$ cat config.mk
export PLATFORM = asap7
export DESIGN_NAME = scurve_multi_counter_flat
export DESIGN_NICKNAME = d
export VERILOG_FILES = /design/src/rtl/scurve_multi_counter_if.sv /design/src/rtl/scurve_multi_counter.sv /design/src/flat_wrapper.sv
export SDC_FILE = /design/constraint.sdc
export NUM_CORES = 1
export LEC_CHECK = 0
export BUFFER_PORTS_ARGS = -buffer_cell BUFx4_ASAP7_75t_R
export CAP_MARGIN = 30
export CORE_MARGIN = 0.5
export CORE_UTILIZATION = 61
export CORNER = TC
export CTS_CLUSTER_DIAMETER = 8
export DETAILED_ROUTE_END_ITERATION = 16
export PLACE_DENSITY = 0.87
export SYNTH_ARGS = -nofsm -noshare
export SYNTH_HDL_FRONTEND = slang
export SYNTH_SLANG_ARGS = --single-unit
$ cat constraint.sdc
# times in ps, capacitances in fF
create_clock -name Clk -period 455 [get_ports Clk]
set_input_delay 45.5 -clock Clk [delete_from_list [all_inputs] [get_ports Clk]]
set_output_delay 45.5 -clock Clk [all_outputs]
set_load 0.5 [all_outputs]
$ cat src/rtl/scurve_multi_counter_if.sv
`default_nettype none
// +----------------------------------------------------------------------+
// | scurve_multi_counter_if                                              |
// | Control, trigger and readout stream bundle of the S-curve counter.   |
// | Rev 1.0                                                              |
// +----------------------------------------------------------------------+
interface scurve_multi_counter_if #(
  parameter int N_CH  = 4,
  parameter int CNT_W = 16
);
  logic [N_CH-1:0]  Trigger;
  logic             CLK_EXT;
  logic             Test_Start;
  logic [CNT_W-1:0] CPT_MAX;
  logic [N_CH-1:0]  Ch_Mask;
  logic [CNT_W-1:0] Out_Data;
  logic             Out_Valid;
  logic             Out_Last;
  logic             Out_Ready;
  logic             CPT_DONE;
  logic             Busy;

  modport master (
    output Trigger, CLK_EXT, Test_Start, CPT_MAX, Ch_Mask, Out_Ready,
    input  Out_Data, Out_Valid, Out_Last, CPT_DONE, Busy
  );

  modport slave (
    input  Trigger, CLK_EXT, Test_Start, CPT_MAX, Ch_Mask, Out_Ready,
    output Out_Data, Out_Valid, Out_Last, CPT_DONE, Busy
  );
endinterface
`default_nettype wire

$ cat src/rtl/scurve_multi_counter.sv
`default_nettype none
// +----------------------------------------------------------------------+
// | scurve_multi_counter                                                 |
// | Counts CLK_EXT pulses and gated per-channel trigger falls, then      |
// | streams the counts out. SCURVE_SAT_EN: trigger counters saturate.    |
// | Rev 1.0                                                              |
// +----------------------------------------------------------------------+
module scurve_multi_counter #(
  parameter int N_CH  = 4,
  parameter int CNT_W = 16
) (
  input  wire logic             Clk,
  input  wire logic             reset_n,
  scurve_multi_counter_if.slave io
);
  localparam int                 c_idx_w    = $clog2(N_CH + 1);
  localparam logic [c_idx_w-1:0] c_last_idx = c_idx_w'(N_CH);

  typedef enum logic [1:0] {
    S_IDLE    = 2'd0,
    S_COUNT   = 2'd1,
    S_READOUT = 2'd2,
    S_DONE    = 2'd3
  } state_t;

  state_t r_state;
  state_t w_state_next;

  logic            r_ext_s1, r_ext_s2, r_ext_s3;
  logic [N_CH-1:0] r_trg_s1, r_trg_s2, r_trg_s3;
  logic            w_ext_rise, w_ext_fall, w_gate, w_start;
  logic [N_CH-1:0] w_trg_fall;

  logic [CNT_W-1:0] r_max_lat;
  logic [CNT_W-1:0] r_pulse_cnt;
  logic [N_CH-1:0]  r_mask;
  logic [CNT_W-1:0] w_trig_cnt [N_CH];

  logic [c_idx_w-1:0] r_idx;
  logic [CNT_W-1:0]   r_out_data;
  logic               r_out_valid;
  logic               r_out_last;
  logic [CNT_W-1:0]   w_cur_word;
  logic [CNT_W-1:0]   w_nxt_word;
  logic               w_hs;
  logic               w_last_hs;

  // Triggers idle high, so their synchronisers reset to 1 to avoid a phantom fall.
  always_ff @(posedge Clk) begin
    if (!reset_n) begin
      r_ext_s1 <= 1'b0;
      r_ext_s2 <= 1'b0;
      r_ext_s3 <= 1'b0;
      r_trg_s1 <= '1;
      r_trg_s2 <= '1;
      r_trg_s3 <= '1;
    end else begin
      r_ext_s1 <= io.CLK_EXT;
      r_ext_s2 <= r_ext_s1;
      r_ext_s3 <= r_ext_s2;
      r_trg_s1 <= io.Trigger;
      r_trg_s2 <= r_trg_s1;
      r_trg_s3 <= r_trg_s2;
    end
  end

  assign w_ext_rise = r_ext_s2 & ~r_ext_s3;
  assign w_ext_fall = ~r_ext_s2 & r_ext_s3;
  assign w_trg_fall = ~r_trg_s2 & r_trg_s3;
  assign w_gate     = (r_state == S_COUNT) & r_ext_s2;
  assign w_start    = (r_state == S_IDLE) & io.Test_Start;

  always_ff @(posedge Clk) begin
    if (!reset_n) r_state <= S_IDLE;
    else          r_state <= w_state_next;
  end

  always_comb begin
    w_state_next = r_state;
    case (r_state)
      S_IDLE: begin
        if (io.Test_Start) w_state_next = S_COUNT;
      end
      S_COUNT: begin
        if (!io.Test_Start)                                 w_state_next = S_IDLE;
        else if (r_max_lat == '0)                           w_state_next = S_READOUT;
        else if ((r_pulse_cnt == r_max_lat) && w_ext_fall)  w_state_next = S_READOUT;
      end
      S_READOUT: begin
        if (w_last_hs) w_state_next = S_DONE;
      end
      S_DONE: begin
        if (!io.Test_Start) w_state_next = S_IDLE;
      end
      default: w_state_next = S_IDLE;
    endcase
  end

  always_ff @(posedge Clk) begin
    if (!reset_n) begin
      r_pulse_cnt <= '0;
      r_max_lat   <= '0;
      r_mask      <= '0;
    end else if (w_start) begin
      r_pulse_cnt <= '0;
      r_max_lat   <= io.CPT_MAX;
      r_mask      <= io.Ch_Mask;
    end else if ((r_state == S_COUNT) && w_ext_rise && (r_pulse_cnt != r_max_lat)) begin
      r_pulse_cnt <= r_pulse_cnt + 1'b1;
    end
  end

  for (genvar g = 0; g < N_CH; g++) begin : g_ch
    logic [CNT_W-1:0] r_cnt;

    always_ff @(posedge Clk) begin
      if (!reset_n) begin
        r_cnt <= '0;
      end else if (w_start) begin
        r_cnt <= '0;
      end else if (w_gate && w_trg_fall[g] && r_mask[g]) begin
`ifdef SCURVE_SAT_EN
        if (r_cnt != '1) r_cnt <= r_cnt + 1'b1;
`else
        r_cnt <= r_cnt + 1'b1;
`endif
      end
    end

    assign w_trig_cnt[g] = r_cnt;
  end

  // Word k of the stream is trig_cnt[k-1]; word 0 is the pulse count.
  always_comb begin
    w_cur_word = r_pulse_cnt;
    w_nxt_word = '0;
    for (int k = 0; k < N_CH; k++) begin
      if (r_idx == c_idx_w'(k + 1)) w_cur_word = w_trig_cnt[k];
      if (r_idx == c_idx_w'(k))     w_nxt_word = w_trig_cnt[k];
    end
  end

  assign w_hs      = r_out_valid & io.Out_Ready;
  assign w_last_hs = w_hs & r_out_last;

  always_ff @(posedge Clk) begin
    if (!reset_n) begin
      r_idx       <= '0;
      r_out_data  <= '0;
      r_out_valid <= 1'b0;
      r_out_last  <= 1'b0;
    end else if (r_state == S_READOUT) begin
      if (!r_out_valid) begin
        r_out_valid <= 1'b1;
        r_out_data  <= w_cur_word;
        r_out_last  <= (r_idx == c_last_idx);
      end else if (w_hs) begin
        if (r_out_last) begin
          r_out_valid <= 1'b0;
          r_out_last  <= 1'b0;
        end else begin
          r_idx      <= r_idx + 1'b1;
          r_out_data <= w_nxt_word;
          r_out_last <= ((r_idx + 1'b1) == c_last_idx);
        end
      end
    end else begin
      r_idx       <= '0;
      r_out_valid <= 1'b0;
      r_out_last  <= 1'b0;
    end
  end

  assign io.Out_Data  = r_out_data;
  assign io.Out_Valid = r_out_valid;
  assign io.Out_Last  = r_out_last;
  assign io.CPT_DONE  = (r_state == S_DONE);
  assign io.Busy      = (r_state != S_IDLE);
endmodule
`default_nettype wire
$ cat src/flat_wrapper.sv
// flat-port wrapper written by rule: the top's interface ports become plain ports
module scurve_multi_counter_flat 
#(
  parameter int N_CH  = 4,
  parameter int CNT_W = 16
)
  (Clk, reset_n, io_Trigger, io_CLK_EXT, io_Test_Start, io_CPT_MAX, io_Ch_Mask, io_Out_Ready, io_Out_Data, io_Out_Valid, io_Out_Last, io_CPT_DONE, io_Busy);
  scurve_multi_counter_if #(.N_CH(N_CH), .CNT_W(CNT_W)) io_i ();
  input  wire logic Clk;
  input  wire logic reset_n;
  input wire logic [$bits(io_i.Trigger)-1:0] io_Trigger;
  input wire logic [$bits(io_i.CLK_EXT)-1:0] io_CLK_EXT;
  input wire logic [$bits(io_i.Test_Start)-1:0] io_Test_Start;
  input wire logic [$bits(io_i.CPT_MAX)-1:0] io_CPT_MAX;
  input wire logic [$bits(io_i.Ch_Mask)-1:0] io_Ch_Mask;
  input wire logic [$bits(io_i.Out_Ready)-1:0] io_Out_Ready;
  output wire logic [$bits(io_i.Out_Data)-1:0] io_Out_Data;
  output wire logic [$bits(io_i.Out_Valid)-1:0] io_Out_Valid;
  output wire logic [$bits(io_i.Out_Last)-1:0] io_Out_Last;
  output wire logic [$bits(io_i.CPT_DONE)-1:0] io_CPT_DONE;
  output wire logic [$bits(io_i.Busy)-1:0] io_Busy;
  assign io_i.Trigger = io_Trigger;
  assign io_i.CLK_EXT = io_CLK_EXT;
  assign io_i.Test_Start = io_Test_Start;
  assign io_i.CPT_MAX = io_CPT_MAX;
  assign io_i.Ch_Mask = io_Ch_Mask;
  assign io_i.Out_Ready = io_Out_Ready;
  assign io_Out_Data = io_i.Out_Data;
  assign io_Out_Valid = io_i.Out_Valid;
  assign io_Out_Last = io_i.Out_Last;
  assign io_CPT_DONE = io_i.CPT_DONE;
  assign io_Busy = io_i.Busy;
  scurve_multi_counter #(.N_CH(N_CH), .CNT_W(CNT_W)) u_core (.Clk(Clk), .reset_n(reset_n), .io(io_i));
endmodule
# --- Word level (Yosys, flattened, before mapping) ---
# Index checks and enable logic that the tools add are counted.
op_classes:
  add_sub_neg: 6
  eq_ne: 16
  mux: 24
  bitwise_logic: 12
  reduce_logical: 20
ops:
  columns: ["op", "n"]
  rows:
  - ["$mux W16", 11]
  - ["$add A16 B1 Y16 const B", 5]
  - ["$eq A16 B16 Y1", 1]
  - ["$logic_not A16 Y1", 1]
  - ["$ne A16 B16 Y1", 1]
  - ["$mux W2", 6]
  - ["$logic_and A1 B1 Y1", 11]
  - ["$ne A2 B2 Y1 const B", 4]
  - ["$pmux W2 S4", 1]
  - ["$and A1 B1 Y1", 6]
  - ["$eq A3 B2 Y1 const B", 2]
  - ["$eq A3 B3 Y1 const B", 2]
  - ["$mux W1", 6]
  - ["$reduce_and A3 Y1", 2]
  - ["$and A4 B4 Y4", 1]
  - ["$eq A2 B2 Y1 const B", 2]
  - ["$ne A4 B4 Y1 const B", 1]
  - ["$not A1 Y1", 4]
  - ["$not A4 Y4", 1]
  - ["$reduce_and A4 Y1", 1]
  - ["$add A3 B1 Y3 const B", 1]
  - ["$eq A3 B1 Y1 const B", 1]
  - ["$logic_not A3 Y1", 1]
  - ["$eq A2 B1 Y1 const B", 1]
  - ["5 further kinds", 5]
totals:
  ff_bits: 138
  inputBits: 29
  output_inout_bits: 20
  wordCells: 96

# --- Longest topological paths before layout ---
logic_depth:
  word_depth: 8
  ltp_mapped: 9
  depth_no_buf: 6

# --- Least setup slack after synthesis ---
# No wires, ideal clock.
synth_timing:
  path_kind: "reg-to-reg"
  from: "register u_core.r_state[1]"
  to: "register u_core.g_ch[0].r_cnt[10]"
  arrival_time_ps: 334.8
  path_slack_ps: 105.4
  path_stages_with_launch: 9
  cell_sequence: "DFFHQNx1 -> BUFx12f -> INVx5 -> OR5x2 -> OR4x1 -> BUFx6f -> OR5x1 -> XOR2x2 -> AND2x4"
synth_between:
  elab_chain_cells: 4
  elab_cells_between_ends: 7
synth_rtl:
  columns: ["element", "line_no", "rtl"]
  rows:
  - ["from (decl)", "scurve_multi_counter.sv:26", "state_t r_state;"]
  - ["from (signal assigned)", "scurve_multi_counter.sv:75", "else r_state <= w_state_next;"]
  - ["$eq A2 B1 Y1", "scurve_multi_counter.sv:70", "assign w_gate = (r_state == S_COUNT) & r_ext_s2;"]
  - ["$and A1 B1 Y1", "scurve_multi_counter.sv:70", null]
  - ["$logic_and A1 B1 Y1 (2 in a row)", "scurve_multi_counter.sv:121", "end else if (w_gate && w_trg_fall[g] && r_mask[g]) begin"]
  - ["to (signal assigned)", "scurve_multi_counter.sv:125", "r_cnt <= r_cnt + 1'b1;"]
  - ["to (decl)", "scurve_multi_counter.sv:114", "logic [CNT_W-1:0] r_cnt;"]
# Several ways; a longest one is shown, not always the timed one.
# A chain may end at the register's enable or synchronous reset.

# --- Worst setup path in the final report ---
layout_timing:
  from: "register u_core.r_state[0]"
  to: "register u_core.g_ch[0].r_cnt[10]"
# Same word-level chain as after synthesis.

==> results_dict.tcl <==
set metrics [dict create \
    outcome "finished, final reports clean" \
    cts-root-buf "BUFx4_ASAP7_75t_R" \
    power.static_leakage_nw 120 \
    drive_above_1_share_pct 39.4 \
    final_area_um2 121 \
    post-route-min-period_ps 393 \
    synthesis.instances 822 \
    num_vias 8176 \
    detail_route.vias_per_cell 8.33 \
    drt.antenna.violating_nets 0 \
    post-synth-top-count-cell "DFFHQNx1_ASAP7_75t_R" \
    core_area_um2 175 \
    skew_ps 11.9 \
    layout.cells.non_filler 981 \
    timing_worst_setup_path_type "reg2reg" \
    cts_tree "done" \
    die_height_um 14.3 \
    ios 49 \
    synth.top_cell.area_share_pct 37.2 \
    slew_headroom_pct 46.1 \
    placed_cell_area_um2 112 \
    critPathMaxFanout 12 \
    route.final.wire_length_um 2360 \
    final-max-slew-violation-count 0 \
    peakVddDrop_mv 2.95 \
    global_placement_routability_congestion 0.614 \
    dpl.hpwl_um 1660 \
    cts_htree_levels 4 \
    postSynthRegisterBits 138 \
    ys_seq_area_share_pct 37.2 \
    number_of_drc_violations_after_detailed_routing_iteration_0 262 \
    gr-usage-all-layers_pct 13.8 \
    finalSetupViolations 0 \
    max-clock-path-buffers 2 \
    die_area_um2 205 \
    syn_nets 851 \
    starting_density_of_the_core_pct 61.7 \
    post_synth_most_frequent_cells "DFFHQNx1_ASAP7_75t_R, NAND2x1_ASAP7_75t_R, INVx1_ASAP7_75t_R" \
    finalHoldWorstSlack_ps 1.76 \
    clk_latency_ps 91 \
    ys_warn_count 1 \
    post_synth_num_cell_types 39 \
    clock_sink_count 138 \
    rsz0062_at_grt "no" \
    vias_in_the_first_global_route 7224 \
    overflow 0 \
    pwr_density_cell_mw_per_mm2 7590 \
    ys_top_cells_by_area "DFFHQNx1_ASAP7_75t_R, NAND2x1_ASAP7_75t_R, OA211x2_ASAP7_75t_R" \
    synth_flop_cell "DFFHQNx1_ASAP7_75t_R" \
    fin_util_pct 69.2 \
    critical_path_required_ps 528 \
    mappedNetlistArea_um2 108 \
    drt_pre_antenna_iters 4 \
    cp-start-kind "flop" \
    design.final.nets 899 \
    fmax_mhz 2540 \
    placementRows 49 \
    synthesis.area_per_instance_um2 0.131 \
    setup-tns-final_ps 0 \
    die_w_um 14.3 \
    hold_violations 0 \
    timing.critical_path.arrival_ps 466 \
    max_slew.worst_pin.slew_ps 173 \
    cts_buffers 17 \
    post-place-cells 921 \
    grt_max_degree 43 \
    grt_pass1_wl_um 3630 \
    areaGrowthSynthToFinish_pct 12.1 \
    routedWlPerCell_um 2.41 \
    route.detailed.drc 0 \
    crit_path_end_kind "flop" \
    antenna_cells_inserted 0 \
    io_buffers 48 \
    holdCritPathClass "in2reg" \
    max_cap_viol_count 0 \
    netlist.top_cell.by_area "DFFHQNx1_ASAP7_75t_R" \
    cts.reportedPaths.clkPinSlew_ps 16 \
    min_period_over_period_pct 86.4 \
    synthArstFlopShare_pct 0 \
]
-- cells by family after synthesis --
family	count (synthesis)	synth area share, %
simple gates	318	26.9
flops	138	37.2
xor+xnor	38	5.64
buf+inv	116	6.52
compound gates	212	23.7
-- cell type report --
class	count	area, um^2
tap	98	2.86
multi-input combinational	568	60.8
clock inverter	6	0.598
clock buffer	26	6.24
fill	748	53.9
timing repair buffer	85	7.73
sequential	138	40.2
inverter	60	2.70
-- layout by cell type (no fill, tap or decap), drive strengths merged, types with 7 or more instances in the layout --
cell      n
AND4      8
BUF     111
OA22     17
OA211    47
NAND2    85
XNOR2    26
AND3     55
XOR2     12
OAI21    30
AND2     36
AO32      7
OR4      21
OA21     29
INV      66
NOR2     17
OR2      39
OR3      38
AO21     40
OA222    12
OR5      13
AOI221    9
DFFHQN  138
-- through the flow --
step | worst slack (ps) | power (W)
floorplan | 105 | 0.000451
global placement | 87.3 | 0.000465
detailed placement | 81.8 | 0.000467
CTS | 75.1 | 0.000916
global route | 60.0 | 0.000931
finish | 62.1 | 0.000919
-- worst paths after layout --
path | slack (ps) | cells after the start | from | to
max reg2reg | 62 | 5 | u_core.r_state[0]$_SDFFE_PN0P_ | u_core.g_ch[0].r_cnt[10]$_SDFFE_PP0P_
min reg2reg | 46 | 1 | u_core.r_trg_s1[0]$_SDFF_PN1_ | u_core.r_trg_s2[0]$_SDFF_PN1_
max | 62 | 5 | u_core.r_state[0]$_SDFFE_PN0P_ | u_core.g_ch[0].r_cnt[10]$_SDFFE_PP0P_
min | 2 | 3 | io_Trigger[3] | u_core.r_trg_s1[3]$_SDFF_PN1_
-- layer usage --
| layer | share of wire, % | wire length, um | global-route usage, % |
|---|---|---|---|
| M2 | 35 | 828 | 31.0 |
| M3 | 52 | 1230 | 28.8 |
| M4 | 10 | 244 | 3.56 |
| M5 | 2.7 | 64 | 3.47 |
| M6 | 0 | 0 | 0 |
| M7 | 0 | 0 | 0 |
-- timing repair --
action | CTS | global route
endpoints found under the setup margin | 0 | 0
hold buffers | 23 | 5
hold endpoints to repair | 23 | 6
setup buffers | 0 | 0
gates resized for setup | 0 | 0
-- critical path, stage by stage, from the launching register on --
cell and delay (ps):
DFFHQNx1_ASAP7_75t_R 91, OR5x2_ASAP7_75t_R 79, OR4x1_ASAP7_75t_R 66, OR5x1_ASAP7_75t_R 72
XOR2x2_ASAP7_75t_R 44, AND2x4_ASAP7_75t_R 18
-- registers in the layout, indices dropped and copies added, names as in the netlist, 2 cells and up --
signal / flops
u_core.r_pulse_cnt: 16
u_core.io.Out_Data: 16
u_core.r_max_lat: 16
u_core.r_trg_s2: 4
u_core.r_trg_s1: 4
u_core.r_mask: 4
u_core.r_idx: 3
u_core.r_trg_s3: 4
u_core.g_ch.r_cnt: 64
u_core.r_state: 2
-- power breakdown --
part	switching [W]	total, W	internal, W
Clock	0.000158	0.000458	0.000300
Sequential	0.00000980	0.000384	0.000374
Combinational	0.0000348	0.0000763	0.0000414
No activity file was read; power rests on OpenSTA's default activity.
